<file path="src/rtl/ml_ahb_resp_mux_master_0_pkg.sv">
// ---------------------------------------------------------------------------
// ml_ahb_resp_mux_master_0_pkg
// Shared AHB encodings for the master 0 data-phase response stage:
//   - htrans_e    : AHB transfer types
//   - hresp_e     : AHB response codes
//   - def_state_e : default-slave FSM state encoding
//   - is_active() : true for transfers that demand a real response
// ---------------------------------------------------------------------------
package ml_ahb_resp_mux_master_0_pkg;

  typedef enum logic [1:0] {
    HTRANS_IDLE   = 2'b00,
    HTRANS_BUSY   = 2'b01,
    HTRANS_NONSEQ = 2'b10,
    HTRANS_SEQ    = 2'b11
  } htrans_e;

  typedef enum logic [1:0] {
    HRESP_OKAY  = 2'b00,
    HRESP_ERROR = 2'b01,
    HRESP_RETRY = 2'b10,
    HRESP_SPLIT = 2'b11
  } hresp_e;

  typedef enum logic [1:0] {
    DEF_IDLE = 2'b00,
    DEF_ERR1 = 2'b01,
    DEF_ERR2 = 2'b10
  } def_state_e;

  // IDLE and BUSY need only a zero-wait OKAY; NONSEQ and SEQ are real accesses.
  function automatic logic is_active(input logic [1:0] htrans);
    return (htrans == HTRANS_NONSEQ) || (htrans == HTRANS_SEQ);
  endfunction

endpackage

</file>
<file path="src/rtl/ml_ahb_resp_mux_master_0_if.sv">
// ---------------------------------------------------------------------------
// ml_ahb_resp_mux_master_0_if
// Bus bundle between the master 0 decoder / slaves and the response stage.
//   slave  modport : the response stage (consumes selects and slave responses,
//                    produces hrdata/hready/hresp toward master 0)
//   master modport : the surrounding fabric (decoder, master, slaves)
// ---------------------------------------------------------------------------
interface ml_ahb_resp_mux_master_0_if #(
  parameter int DATA_WIDTH = 32,
  parameter int NUM_SLAVES = 2
);

  logic [NUM_SLAVES-1:0] hsel;
  logic                  hsel_default;
  logic [1:0]            htrans;
  logic [DATA_WIDTH-1:0] hrdata_s0;
  logic [DATA_WIDTH-1:0] hrdata_s1;
  logic                  hreadyout_s0;
  logic                  hreadyout_s1;
  logic [1:0]            hresp_s0;
  logic [1:0]            hresp_s1;
  logic [DATA_WIDTH-1:0] hrdata;
  logic                  hready;
  logic [1:0]            hresp;

  modport slave (
    input  hsel, hsel_default, htrans,
    input  hrdata_s0, hrdata_s1, hreadyout_s0, hreadyout_s1, hresp_s0, hresp_s1,
    output hrdata, hready, hresp
  );

  modport master (
    output hsel, hsel_default, htrans,
    output hrdata_s0, hrdata_s1, hreadyout_s0, hreadyout_s1, hresp_s0, hresp_s1,
    input  hrdata, hready, hresp
  );

endinterface

</file>
<file path="src/rtl/ml_ahb_default_slave.sv">
// ---------------------------------------------------------------------------
// ml_ahb_default_slave
// Default slave for unmapped accesses: answers every accepted active transfer
// with the two-cycle AHB ERROR response (hready low + ERROR, then hready high
// + ERROR).
//   hclk          : AHB clock
//   hreset        : synchronous active-high reset
//   accept        : an active default-slave transfer is accepted this cycle
//   hreadyout_def : default slave ready
//   hresp_def     : default slave response
// ---------------------------------------------------------------------------
module ml_ahb_default_slave
  import ml_ahb_resp_mux_master_0_pkg::*;
(
  input  logic   hclk,
  input  logic   hreset,
  input  logic   accept,
  output logic   hreadyout_def,
  output hresp_e hresp_def
);

  def_state_e state;
  def_state_e state_next;

  // NOTE: sequential state uses non-blocking assignments so every flop samples
  // pre-edge values regardless of process ordering.
  always_ff @(posedge hclk) begin
    if (hreset) state <= DEF_IDLE;
    else        state <= state_next;
  end

  // NOTE: every output gets a default before the case so no path leaves a
  // signal unassigned, which would infer a latch.
  always_comb begin
    state_next    = state;
    hreadyout_def = 1'b1;
    hresp_def     = HRESP_OKAY;
    unique case (state)
      DEF_IDLE: begin
        if (accept) state_next = DEF_ERR1;
      end
      DEF_ERR1: begin
        hreadyout_def = 1'b0;
        hresp_def     = HRESP_ERROR;
        state_next    = DEF_ERR2;
      end
      DEF_ERR2: begin
        hresp_def  = HRESP_ERROR;
        // A new active default transfer accepted here restarts the sequence.
        state_next = accept ? DEF_ERR1 : DEF_IDLE;
      end
      default: state_next = DEF_IDLE;
    endcase
  end

endmodule

</file>
<file path="src/rtl/ml_ahb_resp_mux_master_0.sv">
// ---------------------------------------------------------------------------
// ml_ahb_resp_mux_master_0
// Data-phase response stage behind the master 0 address decoder. Registers
// the address-phase select (dsel) and routes the selected slave's response
// back to master 0; unmapped accesses go to the internal default slave.
//   hclk   : AHB clock
//   hreset : synchronous active-high reset
//   bus    : slave modport of ml_ahb_resp_mux_master_0_if (selects, htrans,
//            per-slave hrdata/hreadyout/hresp in; hrdata/hready/hresp out).
//            bus.hready also feeds master 0 and every slave on this layer.
// The mux is written for the two slave ports present on the interface.
// ---------------------------------------------------------------------------
module ml_ahb_resp_mux_master_0
  import ml_ahb_resp_mux_master_0_pkg::*;
#(
  parameter int DATA_WIDTH = 32,
  parameter int NUM_SLAVES = 2
) (
  input logic                       hclk,
  input logic                       hreset,
  ml_ahb_resp_mux_master_0_if.slave bus
);

  localparam int DEF_BIT = NUM_SLAVES;

  logic [NUM_SLAVES:0]   dsel;
  logic [NUM_SLAVES:0]   dsel_load;
  logic                  any_hsel;
  logic                  accept_def;
  logic                  hreadyout_def;
  hresp_e                hresp_def;
  logic [DATA_WIDTH-1:0] hrdata_mux;
  logic                  hready_mux;
  logic [1:0]            hresp_mux;

  assign any_hsel = |bus.hsel;

  // Lowest-index select wins an overlap; the default slave only loads when
  // no real slave is addressed.
  always_comb begin
    dsel_load = '0;
    for (int i = NUM_SLAVES - 1; i >= 0; i--) begin
      if (bus.hsel[i]) dsel_load = (NUM_SLAVES + 1)'(1) << i;
    end
    if (!any_hsel && bus.hsel_default) dsel_load[DEF_BIT] = 1'b1;
  end

  // The address phase only completes when hready is high; otherwise the
  // current data phase is still in flight and the select must hold.
  always_ff @(posedge hclk) begin
    if (hreset)         dsel <= '0;
    else if (hready_mux) dsel <= dsel_load;
  end

  assign accept_def = hready_mux && bus.hsel_default && !any_hsel &&
                      is_active(bus.htrans);

  ml_ahb_default_slave u_default_slave (
    .hclk          (hclk),
    .hreset        (hreset),
    .accept        (accept_def),
    .hreadyout_def (hreadyout_def),
    .hresp_def     (hresp_def)
  );

  // No selection (idle bus / after reset) reads as a zero-wait OKAY.
  always_comb begin
    hrdata_mux = '0;
    hready_mux = 1'b1;
    hresp_mux  = HRESP_OKAY;
    if (dsel[DEF_BIT]) begin
      hready_mux = hreadyout_def;
      hresp_mux  = hresp_def;
    end else if (dsel[0]) begin
      hrdata_mux = bus.hrdata_s0;
      hready_mux = bus.hreadyout_s0;
      hresp_mux  = bus.hresp_s0;
    end else if (dsel[1]) begin
      hrdata_mux = bus.hrdata_s1;
      hready_mux = bus.hreadyout_s1;
      hresp_mux  = bus.hresp_s1;
    end
  end

  assign bus.hrdata = hrdata_mux;
  assign bus.hready = hready_mux;
  assign bus.hresp  = hresp_mux;

endmodule

</file>
<file path="src/flat_wrapper.sv">
// flat-port wrapper written by rule: the top's interface ports become plain ports
module ml_ahb_resp_mux_master_0_flat import ml_ahb_resp_mux_master_0_pkg::*;
#(
  parameter int DATA_WIDTH = 32,
  parameter int NUM_SLAVES = 2
)
  (hclk, hreset, bus_hsel, bus_hsel_default, bus_htrans, bus_hrdata_s0, bus_hrdata_s1, bus_hreadyout_s0, bus_hreadyout_s1, bus_hresp_s0, bus_hresp_s1, bus_hrdata, bus_hready, bus_hresp);
  ml_ahb_resp_mux_master_0_if #(.DATA_WIDTH(DATA_WIDTH), .NUM_SLAVES(NUM_SLAVES)) bus_i ();
  input logic hclk;
  input logic hreset;
  input wire logic [$bits(bus_i.hsel)-1:0] bus_hsel;
  input wire logic [$bits(bus_i.hsel_default)-1:0] bus_hsel_default;
  input wire logic [$bits(bus_i.htrans)-1:0] bus_htrans;
  input wire logic [$bits(bus_i.hrdata_s0)-1:0] bus_hrdata_s0;
  input wire logic [$bits(bus_i.hrdata_s1)-1:0] bus_hrdata_s1;
  input wire logic [$bits(bus_i.hreadyout_s0)-1:0] bus_hreadyout_s0;
  input wire logic [$bits(bus_i.hreadyout_s1)-1:0] bus_hreadyout_s1;
  input wire logic [$bits(bus_i.hresp_s0)-1:0] bus_hresp_s0;
  input wire logic [$bits(bus_i.hresp_s1)-1:0] bus_hresp_s1;
  output wire logic [$bits(bus_i.hrdata)-1:0] bus_hrdata;
  output wire logic [$bits(bus_i.hready)-1:0] bus_hready;
  output wire logic [$bits(bus_i.hresp)-1:0] bus_hresp;
  assign bus_i.hsel = bus_hsel;
  assign bus_i.hsel_default = bus_hsel_default;
  assign bus_i.htrans = bus_htrans;
  assign bus_i.hrdata_s0 = bus_hrdata_s0;
  assign bus_i.hrdata_s1 = bus_hrdata_s1;
  assign bus_i.hreadyout_s0 = bus_hreadyout_s0;
  assign bus_i.hreadyout_s1 = bus_hreadyout_s1;
  assign bus_i.hresp_s0 = bus_hresp_s0;
  assign bus_i.hresp_s1 = bus_hresp_s1;
  assign bus_hrdata = bus_i.hrdata;
  assign bus_hready = bus_i.hready;
  assign bus_hresp = bus_i.hresp;
  ml_ahb_resp_mux_master_0 #(.DATA_WIDTH(DATA_WIDTH), .NUM_SLAVES(NUM_SLAVES)) u_core (.hclk(hclk), .hreset(hreset), .bus(bus_i));
endmodule
</file>
<file path="config.mk">
export PLATFORM = ihp-sg13g2
export DESIGN_NAME = ml_ahb_resp_mux_master_0_flat
export DESIGN_NICKNAME = d
export VERILOG_FILES = /design/src/rtl/ml_ahb_resp_mux_master_0_pkg.sv /design/src/rtl/ml_ahb_resp_mux_master_0_if.sv /design/src/rtl/ml_ahb_default_slave.sv /design/src/rtl/ml_ahb_resp_mux_master_0.sv /design/src/flat_wrapper.sv
export SDC_FILE = /design/constraint.sdc
export NUM_CORES = 1
export LEC_CHECK = 0
export BUFFER_PORTS_ARGS = -buffer_cell sg13g2_buf_4
export CAP_MARGIN = 10
export CORE_MARGIN = 22
export CORE_UTILIZATION = 29
export DETAILED_ROUTE_END_ITERATION = 12
export HOLD_SLACK_MARGIN = 0.1
export PLACE_DENSITY = 0.76
export SLEW_MARGIN = 10
export SYNTH_ARGS = -nofsm -noshare
export SYNTH_HDL_FRONTEND = slang
export SYNTH_SLANG_ARGS = --single-unit
</file>
<file path="constraint.sdc">
create_clock -name hclk -period 0.9 [get_ports hclk]
set_clock_uncertainty 0.05 [all_clocks]
set_input_delay 0.135 -clock hclk [delete_from_list [all_inputs] [get_ports hclk]]
set_output_delay 0.135 -clock hclk [all_outputs]
set_load 0.1 [all_outputs]
</file>
# Word level (Yosys, flattened, before mapping)
# Index checks and enable logic that the tools add are counted.
[classes]
n_eq_ne = 5
n_mux = 17
n_reduce_logical = 9
[op_table]
columns = ["cell", "n"]
rows = [
  ["32-bit two-way mux", 3],
  ["2-bit two-way mux", 6],
  ["1-bit two-way mux", 7],
  ["2-bit == test (second input constant)", 3],
  ["2-bit case mux with 3 select lines", 1],
  ["1-bit logical AND", 4],
  ["2-bit OR reduction", 2],
  ["2-bit by 1-bit == test with 1-bit output (second input constant)", 1],
  ["2-bit zero test", 1],
  ["2-bit != test (second input constant)", 1],
  ["1-bit zero test", 1],
  ["1-bit logical OR", 1],
]
[totals]
regBits = 5
input_bits = 77
out_inout_bits = 35
wordCells = 33

# Longest topological paths before layout
# Gate-level depths: netlist of the first run.
[depth]
ltp_word = 8
ltp_mapped = 6
mapped_depth_nobuf = 4

# Modules after synthesis
# A second synthesis of the first run with hierarchy kept.
[hier_totals]
hier_cells = 117
area_unflattened_um2 = 1265.2
[by_module_without_submodules]
columns = ["module", "n_inst", "cells_per_inst", "area_each_um2", "seq_area_each_um2"]
rows = [
  ["ml_ahb_resp_mux_master_0", 1, 107, 1091.0, 147.0],
  ["ml_ahb_default_slave", 1, 10, 174.2, 98.0],
]

# Worst setup path before layout of the first run
# Ideal clock, no wire load.
[synth_timing]
path_kind = "flip-flop to output port"
start = "register u_core.dsel[0]"
end = "output bus_hrdata[0]"
t_arrival_ns = 1.237
t_required_ns = 0.715
setup_slack_ns = -0.522
path_stages_with_launch = 7
path_buffers = 3
path_cell_list = "dfrbpq_1 -> buf_8 -> nor2b_2 -> buf_8 -> buf_1 -> a22oi_1 -> nor2_1"
[synth_via]
elab_chain_len = 2
[synth_lines]
columns = ["element", "line", "source"]
rows = [
  ["start: declaration", "ml_ahb_resp_mux_master_0.sv:26", "logic [NUM_SLAVES:0] dsel;"],
  ["start signal: assignment", "ml_ahb_resp_mux_master_0.sv:52", "else if (hready_mux) dsel <= dsel_load;"],
  ["32-bit two-way mux", "ml_ahb_resp_mux_master_0.sv:74", "end else if (dsel[0]) begin"],
  ["32-bit two-way mux", "ml_ahb_resp_mux_master_0.sv:71", "if (dsel[DEF_BIT]) begin"],
  ["end: declaration", "flat_wrapper.sv:20", "output wire logic [$bits(bus_i.hrdata)-1:0] bus_hrdata;"],
]
# No other way between the ends.

# Worst setup path in the final report of the first run
[layout_timing]
start = "register u_core.dsel[1]"
end = "output bus_hrdata[19]"
[layout_via]
elab_chain_len = 3
[layout_lines]
columns = ["element", "line", "source"]
rows = [
  ["32-bit two-way mux", "ml_ahb_resp_mux_master_0.sv:78", "end else if (dsel[1]) begin"],
  ["32-bit two-way mux", "ml_ahb_resp_mux_master_0.sv:74", ""],
  ["32-bit two-way mux", "ml_ahb_resp_mux_master_0.sv:71", ""],
]
# No other way between the ends.

==> results of run 1 <==
-- power by group --
part / internal [mW] / total, mW / switching, mW
sequential: 0.309 / 0.314 / 0.00444
clock: 0.0690 / 0.136 / 0.0670
combinational: 0.491 / 1.12 / 0.626
-- synthesized netlist by cell type (all sizes together) --
cell type,number,share of area [%]
xnor2,1,1.2
nand2b,1,0.75
buf,12,9.9
dfrbpq,5,20
mux2,2,3.0
o21ai,1,0.75
nor2,34,20
a22oi,33,29
tiehi,1,0.60
nor3,2,1.5
nor2b,4,3.3
nand2,2,1.2
a21oi,1,0.75
inv,5,2.2
and2,1,0.75
nor4,1,0.90
a221oi,2,2.4
or2,1,0.90
-- cell usage in the layout, fill, tap and decap left out, drive strengths merged --
cell	n
nor2	34
buf	140
nor3	2
or2	1
nor4	1
nand2b	1
mux2	2
nor2b	4
a22oi	33
inv	6
nand2	2
a21oi	1
dfrbpq	5
xnor2	1
dlygate4sd3	1
o21ai	1
a221oi	2
and2	1
tiehi	5
-- state kept, by name, summed over array words and instances (netlist names) --
signal / count
u_core.dsel: 3
u_core.u_default_slave.state: 2
-- per-stage QoR --
stage               hold slack [ps]  area (um2)  power (mW)  util, %
detailed placement              250        3140        1.27     80.7
global placement                221        3140        1.25     80.7
global route                    110        3570        1.61     91.9
CTS                             107        3570        1.54     91.8
floorplan                       149        1370       0.883        -
finish                          107        3570        1.57     91.9
-- cells by family (layout without fill, tap and decap cells) --
logic type / Yosys count / count (layout) / synth area share, %
AOI/OAI and AO/OA: 37 / 37 / 33.4
xor gates and xnor gates: 1 / 1 / 1.20
muxes: 2 / 2 / 2.99
and+or+nand+nor: 46 / 46 / 29.6
DFF: 5 / 5 / 20.2
other: 1 / 5 / 0.598
buffers and inverters: 17 / 147 / 12.1
-- path summary, 6_finish.rpt --
path	startpoint	to	slack [ps]	cells after the start
setup / recovery	u_core.dsel[1]	bus_hrdata[19]	-270	6
hold reg to reg	u_core.u_default_slave.state[0]	u_core.u_default_slave.state[0]	270	1
setup reg to reg	u_core.dsel[1]	u_core.dsel[0]	-180	6
hold / removal	hreset	u_core.u_default_slave.state[1]	110	2
-- layer usage --
| metal | global-route usage, % | routed length (um) | vias up |
|---|---|---|---|
| Metal1 | - | - | 659 |
| Metal2 | 21.9 | 4150 | 638 |
| Metal3 | 13.7 | 3510 | 34 |
| Metal4 | 0.160 | 142 | 0 |
| Metal5 | 0 | 0 | - |
-- layout make-up --
type                    count  area, um2  share of cell area, %
clock inverters             1       5.44                  0.152
repair buffers            138       2280                   63.9
inverters                   5       27.2                  0.761
multi-input cells          86        949                   26.5
clock buffers               3       27.2                  0.761
tie cells                   5       36.3                   1.02
flip-flops and latches      5        245                   6.85
-- timing repair --
item | in CTS | in global routing
hold buffers | 1 | 0
setup buffers | 6 | 0
setup endpoints to repair | 39 | 39
endpoints found under the hold margin | 1 | 0
resized for setup | 40 | 4
pin swaps | 3 | 4
==> out/results.tsv, run 1 <==
metric	value	unit
TNS Setup	-8240	ps
MaxCap Viol Count	0	
Final Hold Vio Count	0	
Post-Syn Area	0.00122	mm2
Clock Latency Late Sink	150	ps
die area	0.0118	mm2
worst-margin pin slew	159	ps
Hold Crit Class	in -> reg	
Port Buffers	110	
Placed Cells incl. Taps	236	
routability cong.	0.658	
CP startpoint kind	flop	
number of diodes	0	
critical path class	reg -> out	
max-fanout violation count	0	
Max VDD drop	0.00625	V
failing checks	setup timing	
Root Buffer	buf_2	
CTS tree	done	
die width	109	um
placeable core area	0.00389	mm2
Starting Density	31.2	%
Final WS setup	-267	ps
largest net degree at the start of global routing	9	
post-DR vias/cell	5.48	
yosys stat chip area	0.00121	mm2
H-tree level count	1	
count of state elements after synthesis	5	
vias	1331	
CTS Buf Count	3	
area growth from synthesis to layout	194	%
P_leak	82.9	nW
Worst Path Max Fanout	7	
ANT nets after route	0	
Slew Limit Fails	0	
share of cells above drive strength 1	68.3	%
Slew headroom	93.6	%
Row Count	16	
WP data arrival	980	ps
Finished Layout Cells	243	
crit path max-delay cell type	dfrbpq_1	
status	finished with violations	
crit end category	output pin	
worst slack at placement	-126	ps
CP top delay family	buffers and inverters	
yosys synthesis warning count	1	
n_taps	0	
wire per inst	32.1	um
clk buf depth	2	
register area share after synthesis	20.2	%
fin nets	321	
Mapped Cells	109	
Unique masters post-synth	20	
# clock sinks	5	
Period minus WS final	1170	ps
Buf/Inv on CP	3	
CTS clock-pin slew for the worst setup and hold paths	40	ps
total track usage	8.68	%
RSZ-0062 raised after global routing	true	
number of global-route vias before repair	1347	
global route overflow	0	
I/O pin cnt	112	
first-pass GRT wire length	11000	um
CP max stage delay	190	ps
DRT Pass-1 Iters	4	
CP Cell Sequence	nor2b_2, buf_2, buf_8, a22oi_1, nor2_2, buf_8	
Post-Syn Area per Cell	11.2	um2
DRC	0	
Max Freq	857	MHz
Die Y-Extent	109	um
fillers	99	
final wirelength	7810	um
period utilization	130	%
Iteration-0 DRC Markers	57	
initial antenna violation count	0	
DP HPWL	6320	um
most frequent CP cell	buf_8	
# setup viols final	39	
power density over cell area	438	mW/mm2
CP Data Required Time	710	ps
No activity file was read; power rests on OpenSTA's default activity.
==> inputs of run 2 (changes only) <==
--- a/config.mk
+++ b/config.mk
@@ -7,11 +7,14 @@
 export LEC_CHECK = 0
 export BUFFER_PORTS_ARGS = -buffer_cell sg13g2_buf_4
 export CAP_MARGIN = 10
+export CELL_PAD_IN_SITES_DETAIL_PLACEMENT = 2
+export CELL_PAD_IN_SITES_GLOBAL_PLACEMENT = 2
 export CORE_MARGIN = 22
-export CORE_UTILIZATION = 29
+export CORE_UTILIZATION = 12
 export DETAILED_ROUTE_END_ITERATION = 12
 export HOLD_SLACK_MARGIN = 0.1
-export PLACE_DENSITY = 0.76
+export PLACE_DENSITY_LB_ADDON = 0.1
+export REMOVE_ABC_BUFFERS = 1
 export SLEW_MARGIN = 10
 export SYNTH_ARGS = -nofsm -noshare
 export SYNTH_HDL_FRONTEND = slang
==> out/results.tsv, run 2 (synthesis results as in run 1) <==
metric	value	unit
status	finished with violations	
failing checks	setup timing	
CP top delay family	simple AND/OR/NAND/NOR gates	
# setup viols final	39	
CP max stage delay	190	ps
Clock Latency Late Sink	160	ps
Die Y-Extent	145	um
Buf/Inv on CP	2	
Worst Path Max Fanout	4	
Slew Limit Fails	0	
share of cells above drive strength 1	69.8	%
most common cell after layout, fill and taps aside	buf_4	
worst slack at placement	-195	ps
n_taps	0	
die area	0.0209	mm2
Max VDD drop	0.00457	V
DRT Pass-1 Iters	3	
ANT nets after route	0	
DP HPWL	7200	um
CTS clock-pin slew for the worst setup and hold paths	30	ps
MaxCap Viol Count	0	
critical path class	reg -> out	
placeable core area	0.00986	mm2
# clock sinks	5	
crit path max-delay cell type	or2_2	
CTS Buf Count	3	
Row Count	26	
CP Data Required Time	710	ps
Iteration-0 DRC Markers	37	
RSZ-0062 raised after global routing	true	
global route overflow	0	
CP Cell Sequence	nor2b_2, buf_8, a221oi_1, or2_2, buf_16	
Starting Density	12.3	%
final core occ	37.7	%
TNS Setup	-7860	ps
number of global-route vias before repair	1357	
max reg flops	3	
max-fanout violation count	0	
largest registers	u_core.dsel (3), u_core.u_default_slave.state (2)	
register with the most flip-flops	u_core.dsel	
worst-margin pin slew	153	ps
power density over cell area	443	mW/mm2
largest net degree at the start of global routing	9	
post-DR vias/cell	4.81	
vias	1179	
commonest non-fill, non-tap cells in the layout	82 x buf_4, 44 x buf_8, 33 x a22oi_1, 33 x nor2_2, 8 x buf_1	
initial antenna violation count	0	
CTS tree	done	
total track usage	5.14	%
final wirelength	7960	um
period utilization	126	%
fin nets	323	
Final WS setup	-235	ps
Period minus WS final	1130	ps
number of diodes	0	
first-pass GRT wire length	11700	um
Root Buffer	buf_4	
Max Freq	881	MHz
area growth from synthesis to layout	206	%
routability cong.	0.637	
Slew headroom	93.9	%
Fin Hold WS	172	ps
Hold Crit Class	in -> reg	
clk buf depth	2	
I/O pin cnt	112	
crit end category	output pin	
CP startpoint kind	flop	
H-tree level count	1	
wire per inst	32.5	um
Port Buffers	110	
die width	145	um
DRC	0	
P_leak	432	nW
WP data arrival	950	ps
Final Hold Vio Count	0	
## run 2: per-layer routing
metal	track usage (%)	up-vias	wire, um
Metal1	-	664	-
Metal5	0	-	0
Metal2	13.0	515	4450
Metal3	8.13	0	3510
Metal4	0	0	0
## run 2: worst min-delay path, cell delays in order
cell and delay (ps):
buf_4 70, nor4_1 40, o21ai_1 60, nor3_1 40
## run 2: metrics by stage
step / instances / cell area, um2 / total power [mW]
after global routing: 245 / 3710 / 1.71
after CTS: 244 / 3680 / 1.65
after global placement: 233 / 2980 / 1.24
after floorplan: 101 / 1120 / 0.836
final: 245 / 3710 / 1.64
after detailed placement: 233 / 2980 / 1.26
## run 2: timing repair
action / 4_1_cts / 5_1_grt
setup buffers: 6 / 1
gates cloned: 0 / 0
hold endpoints to repair: 2 / 0
gates resized for setup: 85 / 3
endpoints found under the setup margin: 39 / 39
hold buffers: 2 / 0
pin swaps: 17 / 14
## run 2: layout make-up
| class | count | area (um2) |
|---|---|---|
| Sequential cell | 5 | 249 |
| Clock buffer | 3 | 43.5 |
| Inverter | 5 | 27.2 |
| Tie cell | 5 | 36.3 |
| Clock inverter | 1 | 5.44 |
| Timing Repair Buffer | 140 | 2410 |
| Multi-Input combinational cell | 86 | 942 |
| Fill cell | 675 | 6150 |
## run 2: power breakdown
| group | switching [mW] | total [mW] | internal [mW] |
|---|---|---|---|
| clock | 0.0621 | 0.187 | 0.125 |
| combinational | 0.618 | 1.14 | 0.522 |
| sequential | 0.00465 | 0.317 | 0.312 |
| total | 0.684 | 1.64 | 0.959 |
## run 2: worst paths after layout
kind	start	to	slack [ps]	cells past startpoint
setup / recovery	u_core.dsel[1]	bus_hready	-230	5
hold reg to reg	u_core.u_default_slave.state[0]	u_core.u_default_slave.state[1]	260	2
hold / removal	bus_hsel[1]	u_core.u_default_slave.state[0]	170	4
setup reg to reg	u_core.dsel[1]	u_core.dsel[0]	-190	6
==> inputs of run 3 (changes only) <==
--- a/config.mk
+++ b/config.mk
@@ -10,7 +10,8 @@
 export CELL_PAD_IN_SITES_DETAIL_PLACEMENT = 2
 export CELL_PAD_IN_SITES_GLOBAL_PLACEMENT = 2
 export CORE_MARGIN = 22
-export CORE_UTILIZATION = 12
+export CORE_UTILIZATION = 13
+export CTS_BUF_LIST = sg13g2_buf_8
 export DETAILED_ROUTE_END_ITERATION = 12
 export HOLD_SLACK_MARGIN = 0.1
 export PLACE_DENSITY_LB_ADDON = 0.1
==> out/results.tsv, run 3 (synthesis results as in run 1) <==
metric	value	unit
die area	0.0198	mm2
CTS Buf Count	3	
most common cell after layout, fill and taps aside	buf_4	
CTS tree	done	
fin nets	323	
failing checks	setup timing	
clk buf depth	2	
crit end category	output pin	
total track usage	5.66	%
ANT nets after route	0	
worst slack at placement	-189	ps
worst-margin pin slew	151	ps
CTS clock-pin slew for the worst setup and hold paths	20	ps
wire length on Metal3	3050	um
die width	141	um
vias	1243	
largest net degree at the start of global routing	9	
Worst Path Max Fanout	8	
power density over cell area	480	mW/mm2
share of cells above drive strength 1	67.8	%
# clock sinks	5	
H-tree level count	1	
largest registers	u_core.dsel (3), u_core.u_default_slave.state (2)	
number of global-route vias before repair	1387	
Placed Cells incl. Taps	237	
n_taps	0	
commonest non-fill, non-tap cells in the layout	81 x buf_4, 45 x buf_8, 33 x a22oi_1, 33 x nor2_2, 13 x buf_1	
DRC	0	
Period minus WS final	1130	ps
global route overflow	0	
RSZ-0062 raised after global routing	true	
final wirelength	8520	um
# setup viols final	39	
register with the most flip-flops	u_core.dsel	
wire per inst	34.8	um
Max Freq	885	MHz
fillers	613	
first-pass GRT wire length	11900	um
status	finished with violations	
Row Count	25	
Fin Hold WS	122	ps
Final WS setup	-230	ps
Root Buffer	buf_8	
initial antenna violation count	0	
critical path class	reg -> out	
R2R Path Start	u_core.dsel[1]	
CP Data Required Time	710	ps
Routed Metal2 length	5380	um
Die Y-Extent	141	um
max reg flops	3	
I/O pin cnt	112	
hold_sp	bus_htrans[1]	
Clock Latency Late Sink	120	ps
Iteration-0 DRC Markers	47	
placeable core area	0.00912	mm2
Max VDD drop	0.00750	V
MaxCap Viol Count	0	
area growth from synthesis to layout	204	%
period utilization	126	%
P_leak	385	nW
Hold Crit Class	in -> reg	
critical path launch point	u_core.dsel[1]	
max-fanout violation count	0	
CP startpoint kind	flop	
DRT Pass-1 Iters	4	
Final Hold Vio Count	0	
Port Buffers	110	
Detail Route Metal4 WL	89	um
Finished Layout Cells	245	
final core occ	40.5	%
post-DR vias/cell	5.07	
Slew Limit Fails	0	
WP data arrival	950	ps
Slew headroom	94.0	%
DP HPWL	7500	um
routability cong.	0.563	
number of diodes	0	
Starting Density	13.3	%
-- run 3: cell count changes in the layout (fill, tap and decap cells not counted), sizes merged --
| cell | delta |
|---|---|
| dlygate4sd3 | -2 |
| buf | +2 |
-- run 3: metal layers --
| metal | part of all wire [%] | track usage, % |
|---|---|---|
| Metal4 | 1.0 | 0 |
| Metal5 | 0 | 0 |
| Metal3 | 36 | 6.96 |
| Metal2 | 63 | 17.0 |
-- run 3: area by class of cell --
class / count / area [um2] / area share, %
Clock buffer: 3 / 70.8 / 1.92
Tie cell: 5 / 36.3 / 0.983
Multi-Input combinational cell: 86 / 936 / 25.4
Clock inverter: 1 / 5.44 / 0.147
Inverter: 5 / 27.2 / 0.737
Sequential cell: 5 / 247 / 6.68
Timing Repair Buffer: 140 / 2370 / 64.2
-- run 3: where the power goes --
| part | switching, mW | internal (mW) |
|---|---|---|
| sequential | 0.00467 | 0.313 |
| clock | 0.0759 | 0.247 |
| combinational | 0.627 | 0.505 |
-- run 3: timing repair --
| item | CTS | global route |
|---|---|---|
| hold buffers | 0 | 0 |
| setup buffers | 5 | 1 |
| gates resized for setup | 82 | 2 |
| cloned | 0 | 0 |
| pin swaps | 15 | 13 |
| endpoints found under the setup margin | 39 | 39 |
-- run 3: metrics by stage --
step	area (um2)	TNS (ps)	total power, mW
5_1_grt	3690	-9220	1.83
3_3_place_gp	3010	-3580	1.24
2_1_floorplan	1120	-36910	0.836
3_5_place_dp	3010	-4690	1.26
6_report	3690	-6990	1.77
4_1_cts	3650	-7150	1.77
-- run 3: worst max-delay path, cell delays in order, from the launching register on --
cell and delay [ps]:
dfrbpq_1 170, nor2b_2 150, buf_8 110, buf_8 80, a22oi_1 90, nor2_2 90, buf_8 120
-- run 3: path summary, 6_finish.rpt --
| check | cells past startpoint | slack [ps] | to |
|---|---|---|---|
| max reg2reg | 6 | -160 | u_core.dsel[0] |
| min | 3 | 120 | u_core.u_default_slave.state[0] |
| max | 6 | -230 | bus_hrdata[12] |
| min reg2reg | 2 | 250 | u_core.u_default_slave.state[1] |
